$ cat src/rtl/nrisc_pc_unit.sv
// NRISC program-counter / fetch unit: PC register, call/return stack of {return PC, flags},
// registered instruction capture and sticky stack-error reporting.
module nrisc_pc_unit #(
  parameter int              TAM        = 16,
  parameter int              NStack     = 8,
  parameter int              FLAGW      = 3,
  parameter logic [TAM-1:0]  RST_VECTOR = {TAM{1'b0}}
) (
  input  logic                          clk,
  input  logic                          rst,
  input  logic [2:0]                    pc_op,
  input  logic [TAM-1:0]                target,
  input  logic [TAM-1:0]                offset,
  input  logic [FLAGW-1:0]              flags_in,
  input  logic                          mem_ack,
  input  logic [TAM-1:0]                Instruction,
  input  logic                          err_clear,
  output logic [TAM-1:0]                ProgADDR,
  output logic [TAM-1:0]                IR,
  output logic                          ir_valid,
  output logic [FLAGW-1:0]              flags_restore,
  output logic                          flags_restore_valid,
  output logic [$clog2(NStack+1)-1:0]   stack_depth,
  output logic                          stack_full,
  output logic                          stack_empty,
  output logic                          err_overflow,
  output logic                          err_underflow
);

  localparam int DW = $clog2(NStack + 1);
  localparam int IW = $clog2(NStack);
  localparam int EW = TAM + FLAGW;
  localparam logic [DW-1:0] FULL_DEPTH = DW'(NStack);

  localparam logic [2:0] OP_NEXT   = 3'b000;
  localparam logic [2:0] OP_HOLD   = 3'b001;
  localparam logic [2:0] OP_JUMP   = 3'b010;
  localparam logic [2:0] OP_CALL   = 3'b011;
  localparam logic [2:0] OP_RET    = 3'b100;
  localparam logic [2:0] OP_BRANCH = 3'b101;

  logic [TAM-1:0]   pc_r, ir_r;
  logic             ir_valid_r;
  logic [FLAGW-1:0] fr_r;
  logic             frv_r;
  logic [DW-1:0]    depth_r;
  logic             err_ov_r, err_un_r;
  logic [EW-1:0]    stack_mem_r [NStack];

  logic [TAM-1:0]   pc_plus1_s, pc_nxt_s;
  logic [DW-1:0]    depth_nxt_s, depth_m1_s;
  logic [IW-1:0]    push_idx_s, pop_idx_s;
  logic [EW-1:0]    top_s;
  logic             full_s, empty_s, push_s;
  logic [FLAGW-1:0] fr_nxt_s;
  logic             frv_nxt_s, ov_evt_s, un_evt_s, err_ov_nxt_s, err_un_nxt_s;

  assign full_s     = (depth_r == FULL_DEPTH);
  assign empty_s    = (depth_r == {DW{1'b0}});
  assign pc_plus1_s = pc_r + {{(TAM-1){1'b0}}, 1'b1};
  assign depth_m1_s = depth_r - {{(DW-1){1'b0}}, 1'b1};
  assign push_idx_s = depth_r[IW-1:0];
  assign pop_idx_s  = depth_m1_s[IW-1:0];
  assign top_s      = stack_mem_r[pop_idx_s];

  // Next PC, stack movement and error events; nothing moves unless memory acknowledged the fetch
  always_comb begin
    pc_nxt_s    = pc_r;
    depth_nxt_s = depth_r;
    push_s      = 1'b0;
    fr_nxt_s    = fr_r;
    frv_nxt_s   = 1'b0;
    ov_evt_s    = 1'b0;
    un_evt_s    = 1'b0;
    if (mem_ack) begin
      case (pc_op)
        OP_NEXT:   pc_nxt_s = pc_plus1_s;
        OP_HOLD:   pc_nxt_s = pc_r;
        OP_JUMP:   pc_nxt_s = target;
        OP_BRANCH: pc_nxt_s = pc_r + offset;
        OP_CALL: begin
          if (full_s) begin
            pc_nxt_s = pc_plus1_s;
            ov_evt_s = 1'b1;
          end else begin
            pc_nxt_s    = target;
            push_s      = 1'b1;
            depth_nxt_s = depth_r + {{(DW-1){1'b0}}, 1'b1};
          end
        end
        OP_RET: begin
          if (empty_s) begin
            pc_nxt_s = pc_plus1_s;
            un_evt_s = 1'b1;
          end else begin
            pc_nxt_s    = top_s[EW-1:FLAGW];
            fr_nxt_s    = top_s[FLAGW-1:0];
            frv_nxt_s   = 1'b1;
            depth_nxt_s = depth_m1_s;
          end
        end
        default:   pc_nxt_s = pc_r;
      endcase
    end else begin
      pc_nxt_s = pc_r;
    end
  end

  // Sticky errors: a new error on the same edge beats err_clear
  always_comb begin
    err_ov_nxt_s = err_ov_r;
    err_un_nxt_s = err_un_r;
    if (ov_evt_s) begin
      err_ov_nxt_s = 1'b1;
    end else if (err_clear) begin
      err_ov_nxt_s = 1'b0;
    end else begin
      err_ov_nxt_s = err_ov_r;
    end
    if (un_evt_s) begin
      err_un_nxt_s = 1'b1;
    end else if (err_clear) begin
      err_un_nxt_s = 1'b0;
    end else begin
      err_un_nxt_s = err_un_r;
    end
  end

  // Control and status state
  always_ff @(posedge clk or negedge rst) begin
    if (!rst) begin
      pc_r       <= RST_VECTOR;
      ir_r       <= {TAM{1'b0}};
      ir_valid_r <= 1'b0;
      fr_r       <= {FLAGW{1'b0}};
      frv_r      <= 1'b0;
      depth_r    <= {DW{1'b0}};
      err_ov_r   <= 1'b0;
      err_un_r   <= 1'b0;
    end else begin
      pc_r       <= pc_nxt_s;
      ir_r       <= mem_ack ? Instruction : ir_r;
      ir_valid_r <= mem_ack;
      fr_r       <= fr_nxt_s;
      frv_r      <= frv_nxt_s;
      depth_r    <= depth_nxt_s;
      err_ov_r   <= err_ov_nxt_s;
      err_un_r   <= err_un_nxt_s;
    end
  end

  // Stack storage has no reset; entries above stack_depth are meaningless
  always_ff @(posedge clk) begin
    if (push_s) begin
      stack_mem_r[push_idx_s] <= {pc_plus1_s, flags_in};
    end
  end

  assign ProgADDR            = pc_r;
  assign IR                  = ir_r;
  assign ir_valid            = ir_valid_r;
  assign flags_restore       = fr_r;
  assign flags_restore_valid = frv_r;
  assign stack_depth         = depth_r;
  assign stack_full          = full_s;
  assign stack_empty         = empty_s;
  assign err_overflow        = err_ov_r;
  assign err_underflow       = err_un_r;

endmodule
$ cat config.mk
export PLATFORM = ihp-sg13g2
export DESIGN_NAME = nrisc_pc_unit
export DESIGN_NICKNAME = d
export VERILOG_FILES = /design/src/rtl/nrisc_pc_unit.sv
export SDC_FILE = /design/constraint.sdc
export NUM_CORES = 1
export LEC_CHECK = 0
export BUFFER_PORTS_ARGS = -buffer_cell sg13g2_buf_2
export CORE_MARGIN = 20
export CORE_UTILIZATION = 50
export DETAILED_ROUTE_END_ITERATION = 10
export PLACE_DENSITY = 0.71
export SETUP_SLACK_MARGIN = 0.4
export SLEW_MARGIN = 25
export SYNTH_ARGS = -nofsm -noshare
export SYNTH_HDL_FRONTEND = slang
export SYNTH_SLANG_ARGS = --single-unit
$ cat constraint.sdc
create_clock -name clk -period 5.1 [get_ports clk]
set_input_delay 0.51 -clock clk [delete_from_list [all_inputs] [get_ports clk]]
set_output_delay 0.51 -clock clk [all_outputs]
set_load 0.1 [all_outputs]
==> results of run 1 <==
through the flow:
stage          total power [W]  setup slack (ns)
2_1_floorplan          0.00468              2.79
3_3_place_gp           0.00508              2.67
3_5_place_dp           0.00512              2.59
4_1_cts                0.00653              2.59
5_1_grt                0.00679              2.40
6_report               0.00651              2.57
cell type report:
type / instances / area (µm²)
tie: 152 / 1100
fill: 1732 / 13600
timing repair buffer: 194 / 1590
multi-input combinational: 637 / 7510
clock buffer: 49 / 1500
sequential: 195 / 9550
inverter: 19 / 103
clock inverter: 3 / 16.3
worst min-delay path by stage:
| stage | from | end | slack (ns) |
|---|---|---|---|
| final | stack_mem_r[5][13]$_DFFE_PP_ | stack_mem_r[5][13]$_DFFE_PP_ | 0.28 |
| after global routing | err_clear | err_underflow$_DFFE_PN0P_ | 0.26 |
| after floorplan | stack_mem_r[4][10]$_DFFE_PP_ | stack_mem_r[4][10]$_DFFE_PP_ | 0.26 |
| after CTS | err_clear | err_underflow$_DFFE_PN0P_ | 0.26 |
| after global placement | stack_mem_r[5][15]$_DFFE_PP_ | stack_mem_r[5][15]$_DFFE_PP_ | 0.27 |
| after detailed placement | stack_mem_r[5][5]$_DFFE_PP_ | stack_mem_r[5][5]$_DFFE_PP_ | 0.28 |
sequential cells by signal, indices dropped and copies added (netlist names):
| register | count |
|---|---|
| ir_valid | 1 |
| stack_depth | 4 |
| err_overflow | 1 |
| stack_mem_r | 152 |
| flags_restore_valid | 1 |
| flags_restore | 3 |
| err_underflow | 1 |
| ProgADDR | 16 |
| IR | 16 |
power by group through the flow:
| stage | Combinational (W) | Clock, W | Sequential [W] |
|---|---|---|---|
| after global routing | 0.00215 | 0.00147 | 0.00318 |
| after CTS | 0.00199 | 0.00141 | 0.00313 |
| final | 0.00198 | 0.00139 | 0.00313 |
| after floorplan | 0.00132 | 0 | 0.00336 |
| after global placement | 0.00194 | 0 | 0.00314 |
| after detailed placement | 0.00198 | 0 | 0.00315 |
cells in the final DEF, fill, tap and decap left out, types with 4 or more instances in the layout:
cell	synthesis	layout
a21o_1	12	12
a21oi_1	90	90
a221oi_1	19	19
a22oi_1	11	11
and2_1	9	9
and3_1	4	4
buf_1	77	92
buf_16	1	16
buf_2	10	102
buf_8	3	33
dfrbpq_1	195	195
inv_1	19	22
mux2_1	63	63
mux4_1	38	38
nand2_1	85	85
nand2b_1	8	8
nand3_1	20	20
nand4_1	5	5
nor2_1	106	106
nor2b_1	19	19
nor3_1	4	4
nor4_1	4	4
o21ai_1	98	98
or2_1	4	4
tiehi	1	152
xnor2_1	25	25
xor2_1	10	10
metal layers:
metal	vias up	routed length, µm	share of wire [%]
Metal1	3946	-	-
Metal2	3488	16300	50
Metal3	111	15800	48
Metal4	0	685	2.1
Metal5	-	0	0
cells by family after synthesis:
kind of cell	Yosys count	synth area share, %
DFF	195	53.2
other	1	0.0404
AOI/OAI and AO/OA	230	12.5
xor gates and xnor gates	35	2.83
and+or+nand+nor	271	12.0
muxes	101	14.4
buffers and inverters	112	5.00
worst reg2reg max path: cells and delay by family, from the launching register on:
family | cells | stage delay [ns]
mux | 2 | 0.43
simple gates | 1 | 0.15
flops | 1 | 0.19
compound gates | 3 | 0.30
buf+inv | 5 | 1.35
==> metrics.md, run 1 <==
| Metric | Value |
|---|---|
| Mapped Avg Cell Area | 19.0 µm² |
| Sequential share of power | 48.1% |
| Clock transition at the registers of the reported paths | about 0.030 ns |
| Power Density | slightly above 300 nW/µm² |
| Drt initial violations | 353 |
| Internal power | approximately 0.0047 W |
| Cell taking the most area after synthesis | dfrbpq_1 |
| Chip Height | approximately 230 µm |
| Largest net degree at the start of global routing | 17 |
| Post-synth top area share | 53.2% |
| Deepest clock path buffer count | 3 |
| Gr usage total | 8.35% |
| P_leak | a little under 1000 nW |
| Warnings from Yosys | 1 |
| Sequential element share of the synthesized area | between 50% and 60% |
| H-tree depth | 5 |
| P&R area growth vs syn | 19.0% |
| Grt Metal3 use | 14.3% |
| Final Cycle Share | about half |
| Worst setup EP type | flip-flop |
| Combinational share of power | a little under a third |
| N_taps | 0 |
| Metal4 global-route usage | less than 1% |
| Top cells by area, synth | dfrbpq_1 (53%), mux4_1 (8.1%), mux2_1 (6.4%) |
| FF-to-FF Start | stack_depth[0]$_DFFE_PN0P_ |
| Cts hold-fix bufs | 0 |
| Crit. Startpoint | stack_depth[0]$_DFFE_PN0P_ |
| CP max stage delay | between 0.3 and 0.4 ns |
| DRT Wirelength | between 30 and 40 mm |
| Rows | 49 |
| Tightest Pin Transition | approximately 0.50 ns |
| Crit path to | ProgADDR[8]$_DFFE_PN0P_ |
| Skew final | 0.00424 ns |
| Post-synth top cells | dfrbpq_1 (195), nor2_1 (106), o21ai_1 (98) |
| CP dominant cell by count | buf_1 |
| Status | finished, violations left |
| Core Region | around 35000 µm² |
| Setup violations, final | 0 |
| First-pass DRT Iterations | 4 |
| Stages on worst setup path | 11 |
| Final Wtd Congestion | around 0.46 |
| Placed Area | roughly 20000 µm² |
| CTS tree | built |
| Post-layout min period | 2.53 ns |
| RSZ-0062 raised after global routing | no |
| Antenna viol nets, final | 0 |
| Port Buffers | just over 100 |
| Flop2flop setup slack | ~2.6 ns |
| Final std cell area, no fill | about 21000 µm² |
| CP arrival | approximately 2.8 ns |
| Worst R2R Path Depth | 11 |
| CP delay by family, top | buffers and inverters |
| DP Wirelength | between 20 and 30 mm |
| Max Freq | between 300 and 400 MHz |
| HP Class | flip-flop to flip-flop |
| Ports | ~100 |
| DR WL/cell | approximately 26 µm |
| Drt drc | 0 |
| CTS sink cnt | 195 |
| FF-to-FF End | ProgADDR[8]$_DFFE_PN0P_ |
| Cells on Worst Hold Path | 2 |
| Post-CTS setup buffers | 0 |
| Max cap viols | 0 |
| Ys flop type | dfrbpq_1 |
| Final core occ | between 60% and 70% |
| Final #Nets | about 1300 |
| Die ar. | ~53000 µm² |
| Grt Metal2 use | about a fifth |
| Layer with the highest usage | Metal2 |
| Cts bufs inserted | 49 |
| Crit path buf inv count | 5 |
| Startpoint types | flip-flop |
| Vias in the first global route | just under 8000 |
| Total congestion overflow | 0 |
| CP Class | flip-flop to flip-flop |
| Fraction of layout cells with a size suffix above 1 | 12.2% |
| Placed insts | ~1200 |
| Sw frac | roughly 28% |
| Slowest CP cell | buf_1 |
| Synth Register Bits | a little under 200 |
| VDD IR max | a little under 5 mV |
| Failing checks | max-fanout violations |
| Antenna violations before repair | 0 |
| Final hold slack | about 0.28 ns |
| Max-fanout violation count | 1 |
| Max transition margin | around 80% |
| Critical path, cell by cell | buf_1 > buf_1 > buf_1 > buf_1 > buf_1 > mux4_1 > mux2_1 > a221oi_1 > nor2b_1 > a21o_1 > a22oi_1 |
| CP required | between 5 and 6 ns |
| Hold Vio Cnt, Final | 0 |
| Post-route setup TNS | 0 ns |
| Post-synthesis cell area | 18000 µm² |
| First-pass GRT wire length | 51.5 mm |
| Diode count | 0 |
| Clock share of power | a little over a fifth |
| Drt via density | between 6 and 7 |
| Max Slew Vio Count | 0 |
| Final Instance Count excl. Fillers | ~1200 |
| Max Fanout on Critical Path | 8 |
| CTS resizes | 0 |
| Initial Utilization | just over 50% |
| Most instantiated library cell after synthesis | dfrbpq_1 |
| Netlist cell types | 31 |
| Die boundary width | between 200 and 250 µm |
| Worst-skew pair later-pin latency | between 0.3 and 0.4 ns |
| Clock root cell | buf_8 |
| Switching power | about 0.0018 W |
| Gate count of the mapped netlist | 945 |
| Routed vias | approximately 7500 |
No activity file was read; power rests on OpenSTA's default activity.
==> run 2: changes to the inputs <==
- PLACE_DENSITY: 0.71 -> 0.74
- clock period: 5.1 -> 2.3 ns (I/O delays scaled with it)
==> run 2 against run 1 <==
- the run still ends with max-fanout violations unresolved
- via count up 3.1%
- sequential power up 120%
- sequential cell count stayed put
- power grew 120%
- design area up 2.1%
- combinational power grew 130%
- count of clock-buffer cells in the layout rose by 4
- first-iteration DRC count increased by 2.8%
- clock skew is 0.00057 ns higher
- clock power is 120% higher
- maximum frequency increased by 38%
- largest power group unchanged
- highest routed layer is now Metal5
==> metrics.md, run 2 (synthesis results as in run 1) <==
| Metric | Value |
|---|---|
| Final #Nets | 1341 (was 1306) |
| Grt Metal2 use | 20.5% (was 19.6%) |
| Chip Height | 230 µm (unchanged) |
| Max Slew Vio Count | 0 (unchanged) |
| Hold Path Sink | IR[13]$_DFFE_PN0P_ (was stack_mem_r[5][13]$_DFFE_PP_) |
| Worst R2R Path Depth | 12 (was 11) |
| Max-fanout violation count | 1 (unchanged) |
| Die boundary width | 230 µm (unchanged) |
| Core Region | 35000 µm² (unchanged) |
| DRT Wirelength | 34.3 mm (was 32.9 mm) |
| Grt Metal3 use | 13.9% (was 14.3%) |
| First-pass DRT Iterations | 5 (was 4) |
| Setup violations, final | 0 (unchanged) |
| Final Worst Setup Slack | 0.461 ns (was 2.57 ns) |
| Drt via density | 6.04 (about the same) |
| Cts bufs inserted | 49 (unchanged) |
| CP delay by family, top | compound AO/OA/AOI/OAI gates (was buffers and inverters) |
| Antenna viol nets, final | 0 (unchanged) |
| Internal power | 0.0105 W (was 0.00468 W) |
| FF-to-FF Start | ProgADDR[1]$_DFFE_PN0P_ (was stack_depth[0]$_DFFE_PN0P_) |
| Diode count | 0 (unchanged) |
| Port Buffers | 102 (unchanged) |
| Metal4 global-route usage | 0.117% (was 0.0502%) |
| Die ar. | 52700 µm² (unchanged) |
| Drt initial violations | 363 (was 353) |
| Flop2flop setup slack | 0.46 ns (was 2.57 ns) |
| P&R area growth vs syn | 21.5% (was 19.0%) |
| Clock share of power | 21.3% (was 21.4%) |
| Clock root cell | buf_8 (unchanged) |
| Most frequent cells in the layout | dfrbpq_1 (184), tiehi (152), buf_2 (114), buf_1 (111), nor2_1 (106) (was dfrbpq_1 (195), tiehi (152), nor2_1 (106), buf_2 (102), o21ai_1 (98)) |
| Max cap viols | 0 (unchanged) |
| Slowest CP cell | mux2_1 (was buf_1) |
| Filler Cells Inserted | 1681 (was 1732) |
| Max Freq | 544 MHz (was 395 MHz) |
| Gr usage total | 8.47% (was 8.35%) |
| Status | finished, violations left (unchanged) |
| FF-to-FF End | ProgADDR[15]$_DFFE_PN0P_ (was ProgADDR[8]$_DFFE_PN0P_) |
| DP Wirelength | 25.9 mm (was 25.4 mm) |
| Drt drc | 0 (unchanged) |
| CTS tree | built (unchanged) |
| Skew final | 0.00481 ns (was 0.00424 ns) |
| CTS sink cnt | 195 (unchanged) |
| Critical path, cell by cell | buf_4 > a22oi_1 > o21ai_1 > buf_2 > a21oi_2 > a21oi_2 > nor4_1 > or3_1 > a21oi_1 > nor3_1 > mux2_1 > a221oi_1 (was buf_1 > buf_1 > buf_1 > buf_1 > buf_1 > mux4_1 > mux2_1 > a221oi_1 > nor2b_1 > a21o_1 > a22oi_1) |
| Tightest Pin Transition | 0.512 ns (was 0.497 ns) |
| First-pass GRT wire length | 52.1 mm (was 51.5 mm) |
| Crit path buf inv count | 2 (was 5) |
| Sw frac | 28.1% (about the same) |
| Final Wtd Congestion | 0.457 (about the same) |
| Post-layout min period | 1.84 ns (was 2.53 ns) |
| Most common cell after layout, fill and taps aside | dfrbpq_1 (unchanged) |
| Fraction of layout cells with a size suffix above 1 | 14.8% (was 12.2%) |
| Layer with the highest usage | Metal2 (unchanged) |
| Clock transition at the registers of the reported paths | 0.03 ns (about the same) |
| Worst-skew pair later-pin latency | 0.37 ns (was 0.38 ns) |
| Max reg flops | 152 (unchanged) |
| Most flop-heavy register | stack_mem_r (unchanged) |
| CP arrival | 2.07 ns (was 2.79 ns) |
| CP max stage delay | 0.20 ns (was 0.37 ns) |
| VDD IR max | 10.7 mV (was 4.97 mV) |
| HP Class | input port to flip-flop (was flip-flop to flip-flop) |
| Largest net degree at the start of global routing | 17 (unchanged) |
| Final core occ | 62.3% (was 61.0%) |
| CP Class | flip-flop to flip-flop (unchanged) |
| Total congestion overflow | 0 (unchanged) |
| Ports | 103 (unchanged) |
| Antenna violations before repair | 0 (unchanged) |
| Worst Min Path Start | Instruction[13] (was stack_mem_r[5][13]$_DFFE_PP_) |
| Startpoint types | flip-flop (unchanged) |
| Routed vias | 7781 (was 7545) |
| CP required | 2.53 ns (was 5.35 ns) |
| CP dominant cell by count | a21oi_2 (was buf_1) |
| Power Density | 671 nW/µm² (was 304 nW/µm²) |
| Max Fanout on Critical Path | 8 (unchanged) |
| Pre-CTS setup slack | 0.313 ns (was 2.59 ns) |
| P_leak | 978 nW (was 995 nW) |
| Post-route setup TNS | 0 ns (unchanged) |
| Hold Vio Cnt, Final | 0 (unchanged) |
| Deepest clock path buffer count | 3 (unchanged) |
| Sequential share of power | 47.5% (was 48.1%) |
| Rows | 49 (unchanged) |
| Failing checks | max-fanout violations (unchanged) |
| Initial Utilization | 51.3% (unchanged) |
| Final Cycle Share | 80.0% (was 49.7%) |
| H-tree depth | 5 (unchanged) |
| DR WL/cell | 26.7 µm (was 26.3 µm) |
| Combinational share of power | 31.2% (was 30.5%) |
| N_taps | 0 (unchanged) |
| Vias in the first global route | 7866 (was 7849) |
| Cells on Worst Hold Path | 2 (unchanged) |
| Worst setup EP type | flip-flop (unchanged) |
| Final std cell area, no fill | 21800 µm² (was 21400 µm²) |
| Placed Area | 20000 µm² (was 19900 µm²) |
| RSZ-0062 raised after global routing | yes (was no) |
| Switching power | 0.00412 W (was 0.00183 W) |
| Max transition margin | 79.6% (was 80.2%) |
## run 2: cell types whose count changed in the layout (fill, tap and decap cells not counted), sizes merged
cell / change
dlygate4sd3: +1
buf: +38
## run 2: layout make-up
type                       count  area, µm²  area share, %
tie                          152       1100           5.06
clock inverter                 3       16.3         0.0748
sequential                   195       9570           43.9
clock buffer                  53       1530           7.03
multi-input combinational    637       7560           34.6
timing repair buffer         229       1940           8.88
inverter                      19        103          0.474
## run 2: how the worst max path moves through the flow
stage,start,to,slack (ns),depth (start not counted)
2_1_floorplan,ProgADDR[2]$_DFFE_PN0P_,ProgADDR[15]$_DFFE_PN0P_,0.31,12
3_3_place_gp,stack_depth[1]$_DFFE_PN0P_,ProgADDR[9]$_DFFE_PN0P_,0.39,9
3_5_place_dp,ProgADDR[1]$_DFFE_PN0P_,ProgADDR[14]$_DFFE_PN0P_,0.31,11
4_1_cts,stack_depth[1]$_DFFE_PN0P_,ProgADDR[4]$_DFFE_PN0P_,0.41,8
5_1_grt,ProgADDR[1]$_DFFE_PN0P_,ProgADDR[15]$_DFFE_PN0P_,0.32,12
6_report,ProgADDR[1]$_DFFE_PN0P_,ProgADDR[15]$_DFFE_PN0P_,0.46,12
## run 2: repair_timing
item | CTS | global route
gates cloned | 0 | 0
hold buffers | 1 | 0
resized for setup | 2 | 11
pin swaps | 3 | 8
hold endpoints to repair | 1 | 0
endpoints found under the setup margin | 6 | 29
setup buffers | 2 | 21
## run 2: through the flow
stage | instances | power (W) | hold WS [ns]
finish | 1288 | 0.0146 | 0.0540
global route | 1288 | 0.0153 | 0.0187
CTS | 1267 | 0.0146 | 0.0235
detailed placement | 1208 | 0.0114 | 0.275
global placement | 1208 | 0.0113 | 0.271
floorplan | 1096 | 0.0104 | 0.262
## run 2: power groups by stage
stage	Clock, W	Sequential (W)	Combinational [W]
4_1_cts	0.00315	0.00695	0.00448
2_1_floorplan	0	0.00747	0.00293
6_report	0.00312	0.00695	0.00457
5_1_grt	0.00329	0.00705	0.00492
3_3_place_gp	0	0.00696	0.00435
3_5_place_dp	0	0.00699	0.00444
## run 2: routing by layer
layer   part of all wire, %  routed length [µm]
Metal2                   51               17500
Metal3                   46               15800
Metal4                  3.1                1070
Metal5               0.0087                   3
==> run 3: changes to the inputs <==
- ABC_AREA: unset -> 1
- PLACE_DENSITY: 0.74 -> 0.71
- clock period: 2.3 -> 1.9 ns (I/O delays scaled with it)
==> run 3 against run 2 <==
- largest power group unchanged
- sequential share of layout area shrank 2.8 points
- area after synthesis shrank 4.4%
- first-iteration DRC count grew 53%
- combinational power grew 21%
- the flow finishes with violations (max-fanout violations, negative setup slack)
- maximum frequency shrank 10%
==> metrics.md, run 3 <==
| Metric | Value |
|---|---|
| Most instantiated library cell after synthesis | dfrbpq_1 (unchanged) |
| Ports | 103 (unchanged) |
| Most common cell after layout, fill and taps aside | dfrbpq_1 (unchanged) |
| Max Freq | 489 MHz (was 544 MHz) |
| Most frequent cells in the layout | dfrbpq_1 (187), buf_1 (168), tiehi (152), nor2_1 (150), buf_2 (150) (was dfrbpq_1 (184), tiehi (152), buf_2 (114), buf_1 (111), nor2_1 (106)) |
| Setup violations, final | 6 (was 0) |
| Rows | 48 (was 49) |
| Die boundary width | 225 µm (was 230 µm) |
| Sequential element share of the synthesized area | 55.6% (was 53.2%) |
| Compound-Gate Fraction of Synth Area | 14.4% (was 12.5%) |
| Max cap viols | 0 (unchanged) |
| Vias in the first global route | 9015 (was 7866) |
| Slowest CP cell | dfrbpq_2 (was mux2_1) |
| DR WL/cell | 26.5 µm (was 26.7 µm) |
| Internal power | 0.0124 W (was 0.0105 W) |
| Clock root cell | buf_8 (unchanged) |
| Filler Cells Inserted | 1516 (was 1681) |
| CP arrival | 2.30 ns (was 2.07 ns) |
| Port Buffers | 102 (unchanged) |
| RSZ-0062 raised after global routing | yes (unchanged) |
| Clock share of power | 21.2% (was 21.3%) |
| Cts bufs inserted | 49 (unchanged) |
| HP Class | input port to async pin (was input port to flip-flop) |
| N_taps | 0 (unchanged) |
| Ys flop type | dfrbpq_1 (unchanged) |
| Worst-skew pair later-pin latency | 0.37 ns (about the same) |
| Die ar. | 50800 µm² (was 52700 µm²) |
| Max Slew Vio Count | 0 (unchanged) |
| Post-layout min period | 2.04 ns (was 1.84 ns) |
| Drt drc | 0 (unchanged) |
| Final Instance Count excl. Fillers | 1549 (was 1288) |
| Initial Utilization | 51.2% (was 51.3%) |
| Post-synth top area share | 55.6% (was 53.2%) |
| Pre-CTS setup slack | -0.0409 ns (was 0.313 ns) |
| Warnings from Yosys | 1 (unchanged) |
| Combinational share of power | 30.9% (was 31.2%) |
| Max reg flops | 152 (unchanged) |
| Worst setup EP type | flip-flop (unchanged) |
| CP Class | flip-flop to flip-flop (unchanged) |
| Status | finished, violations left (unchanged) |
| Tightest Pin Transition | 0.405 ns (was 0.512 ns) |
| Largest net degree at the start of global routing | 17 (unchanged) |
| Switching power | 0.00540 W (was 0.00412 W) |
| First-pass DRT Iterations | 5 (unchanged) |
| Netlist cell types | 29 (was 31) |
| Drt via density | 5.97 (was 6.04) |
| Antenna viol nets, final | 0 (unchanged) |
| Placed Area | 19800 µm² (was 20000 µm²) |
| Drt initial violations | 556 (was 363) |
| Gr usage total | 10.2% (was 8.47%) |
| Main combinational cell family by area after synthesis | simple AND/OR/NAND/NOR gates (was multiplexers) |
| Simple-Gate Fraction of Synth Area | 19.1% (was 12.0%) |
| Total congestion overflow | 0 (unchanged) |
| CTS tree | built (unchanged) |
| Mux contribution to synthesized area | 4.33% (was 14.4%) |
| Top cells by area, synth | dfrbpq_1 (56%), a21oi_1 (7.4%), nor2_1 (6.6%) (was dfrbpq_1 (53%), mux4_1 (8.1%), mux2_1 (6.4%)) |
| H-tree depth | 5 (unchanged) |
| CP required | 2.16 ns (was 2.53 ns) |
| Max-fanout violation count | 1 (unchanged) |
| Routed vias | 9243 (was 7781) |
| Max transition margin | 83.9% (was 79.6%) |
| CTS sink cnt | 195 (unchanged) |
| Sequential share of power | 47.9% (was 47.5%) |
| First-pass GRT wire length | 60.7 mm (was 52.1 mm) |
| Skew final | 0.0101 ns (was 0.00481 ns) |
| Deepest clock path buffer count | 3 (unchanged) |
| Fraction of layout cells with a size suffix above 1 | 23.7% (was 14.8%) |
| Startpoint types | flip-flop (unchanged) |
| Failing checks | max-fanout violations, negative setup slack (was max-fanout violations) |
| Xor/xnor share of the synthesized area | 1.18% (was 2.83%) |
| Hold Vio Cnt, Final | 0 (unchanged) |
| Critical path, cell by cell | buf_2 > nand2_2 > o21ai_1 > nand2_1 > nand2_2 > nand2_2 > buf_1 > buf_1 > buf_1 > buf_1 > buf_1 > buf_1 > buf_1 > buf_1 > buf_1 > buf_1 > buf_1 > buf_1 > buf_1 > buf_1 > buf_2 > nand2b_1 > nand4_1 > mux2_1 (was buf_4 > a22oi_1 > o21ai_1 > buf_2 > a21oi_2 > a21oi_2 > nor4_1 > or3_1 > a21oi_1 > nor3_1 > mux2_1 > a221oi_1) |
| Diode count | 0 (unchanged) |
| Most flop-heavy register | stack_mem_r (unchanged) |
| Final core occ | 69.5% (was 62.3%) |
| Final hold slack | 0.0507 ns (was 0.0540 ns) |
| P_leak | 817 nW (was 978 nW) |
| Final Cycle Share | 108% (was 80.0%) |
| VDD IR max | 12.0 mV (was 10.7 mV) |
| CP max stage delay | 0.21 ns (was 0.20 ns) |
| Sw frac | 30.3% (was 28.1%) |
| Core Region | 33500 µm² (was 35000 µm²) |
| Mapped Avg Cell Area | 16.4 µm² (was 19.0 µm²) |
| Clock transition at the registers of the reported paths | 0.03 ns (about the same) |
| Chip Height | 225 µm (was 230 µm) |
| Power Density | 766 nW/µm² (was 671 nW/µm²) |
| Final std cell area, no fill | 23300 µm² (was 21800 µm²) |
| P&R area growth vs syn | 35.7% (was 21.5%) |
| CP dominant cell by count | buf_1 (was a21oi_2) |
| DP Wirelength | 28.2 mm (was 25.9 mm) |
| Synth Register Bits | 195 (unchanged) |
| Post-synthesis cell area | 17200 µm² (was 18000 µm²) |
| Placed insts | 1357 (was 1208) |
| Cell taking the most area after synthesis | dfrbpq_1 (unchanged) |
| Final #Nets | 1604 (was 1341) |
| Final Worst Setup Slack | -0.144 ns (was 0.461 ns) |
| Final Wtd Congestion | 0.558 (was 0.457) |
| DRT Wirelength | 41.1 mm (was 34.3 mm) |
| Post-synth top cells | dfrbpq_1 (195), nor2_1 (155), a21oi_1 (141) (was dfrbpq_1 (195), nor2_1 (106), o21ai_1 (98)) |
| Antenna violations before repair | 0 (unchanged) |
| Max Fanout on Critical Path | 4 (was 8) |
| Gate count of the mapped netlist | 1047 (was 945) |
-- run 3: final timing paths --
path,to,depth (start not counted),from,slack [ns]
worst max-delay path,ProgADDR[3]$_DFFE_PN0P_,24,ProgADDR[1]$_DFFE_PN0P_,-0.14
worst min-delay path,IR[12]$_DFFE_PN0P_,1,rst,0.05
worst max register to register,ProgADDR[3]$_DFFE_PN0P_,24,ProgADDR[1]$_DFFE_PN0P_,-0.14
worst min register to register,stack_mem_r[7][0]$_DFFE_PP_,2,stack_mem_r[7][0]$_DFFE_PP_,0.30
max in group asynchronous,IR[6]$_DFFE_PN0P_,3,rst,1.29
min in group clk,ProgADDR[2]$_DFFE_PN0P_,5,target[2],0.12
-- run 3: repair_timing --
action | in CTS | in global routing
setup endpoints to repair | 76 | 130
hold endpoints to repair | 16 | 1
setup buffers | 80 | 41
hold buffers | 16 | 1
resized for setup | 54 | 135
pin swaps | 18 | 27
-- run 3: worst max-delay path, delay by kind of cell (launching register included) --
kind,cells,cell delay (ns)
compound gates,1,0.06
buf+inv,16,1.13
flops,1,0.21
mux,1,0.13
simple gates,6,0.40
-- run 3: stage by stage --
| step | TNS (ns) | total power [W] |
|---|---|---|
| after floorplan | -0.144 | 0.0116 |
| after global placement | 0 | 0.0130 |
| after detailed placement | -0.258 | 0.0131 |
| after CTS | 0 | 0.0172 |
| after global routing | -4.55 | 0.0186 |
| final | -0.296 | 0.0179 |
-- run 3: logic make-up (layout without fill, tap and decap cells) --
kind of cell    count (synthesis)  count (layout)
mux                            41              41
xor+xnor                       14              14
compound gates                256             256
simple gates                  400             400
other cells                     1             152
buf+inv                       140             491
flops                         195             195
-- run 3: area by class of cell --
| cell class | count | area [µm²] | share of cell area (%) |
|---|---|---|---|
| inverters | 73 | 443 | 1.90 |
| clock inverters | 3 | 16.3 | 0.0701 |
| tie cells | 152 | 1100 | 4.73 |
| multi-input cells | 711 | 7190 | 30.8 |
| flip-flops and latches | 195 | 9570 | 41.1 |
| repair buffers | 364 | 3470 | 14.9 |
| clock buffers | 51 | 1520 | 6.52 |
-- run 3: power by group through the flow --
stage	Combinational, W	Clock (W)	Sequential [W]
CTS	0.00491	0.00379	0.00854
finish	0.00551	0.00378	0.00856
global placement	0.00443	0	0.00854
floorplan	0.00255	0	0.00910
detailed placement	0.00452	0	0.00858
global route	0.00600	0.00397	0.00867
-- run 3: layer usage --
metal | vias up | wire length, µm | share of wire (%) | global-route usage [%]
Metal4 | 0 | 2480 | 6.0 | 0.0861
Metal5 | - | 0 | 0 | 0
Metal3 | 383 | 18600 | 45 | 17.1
Metal1 | 4582 | - | - | -
Metal2 | 4278 | 20000 | 49 | 24.2
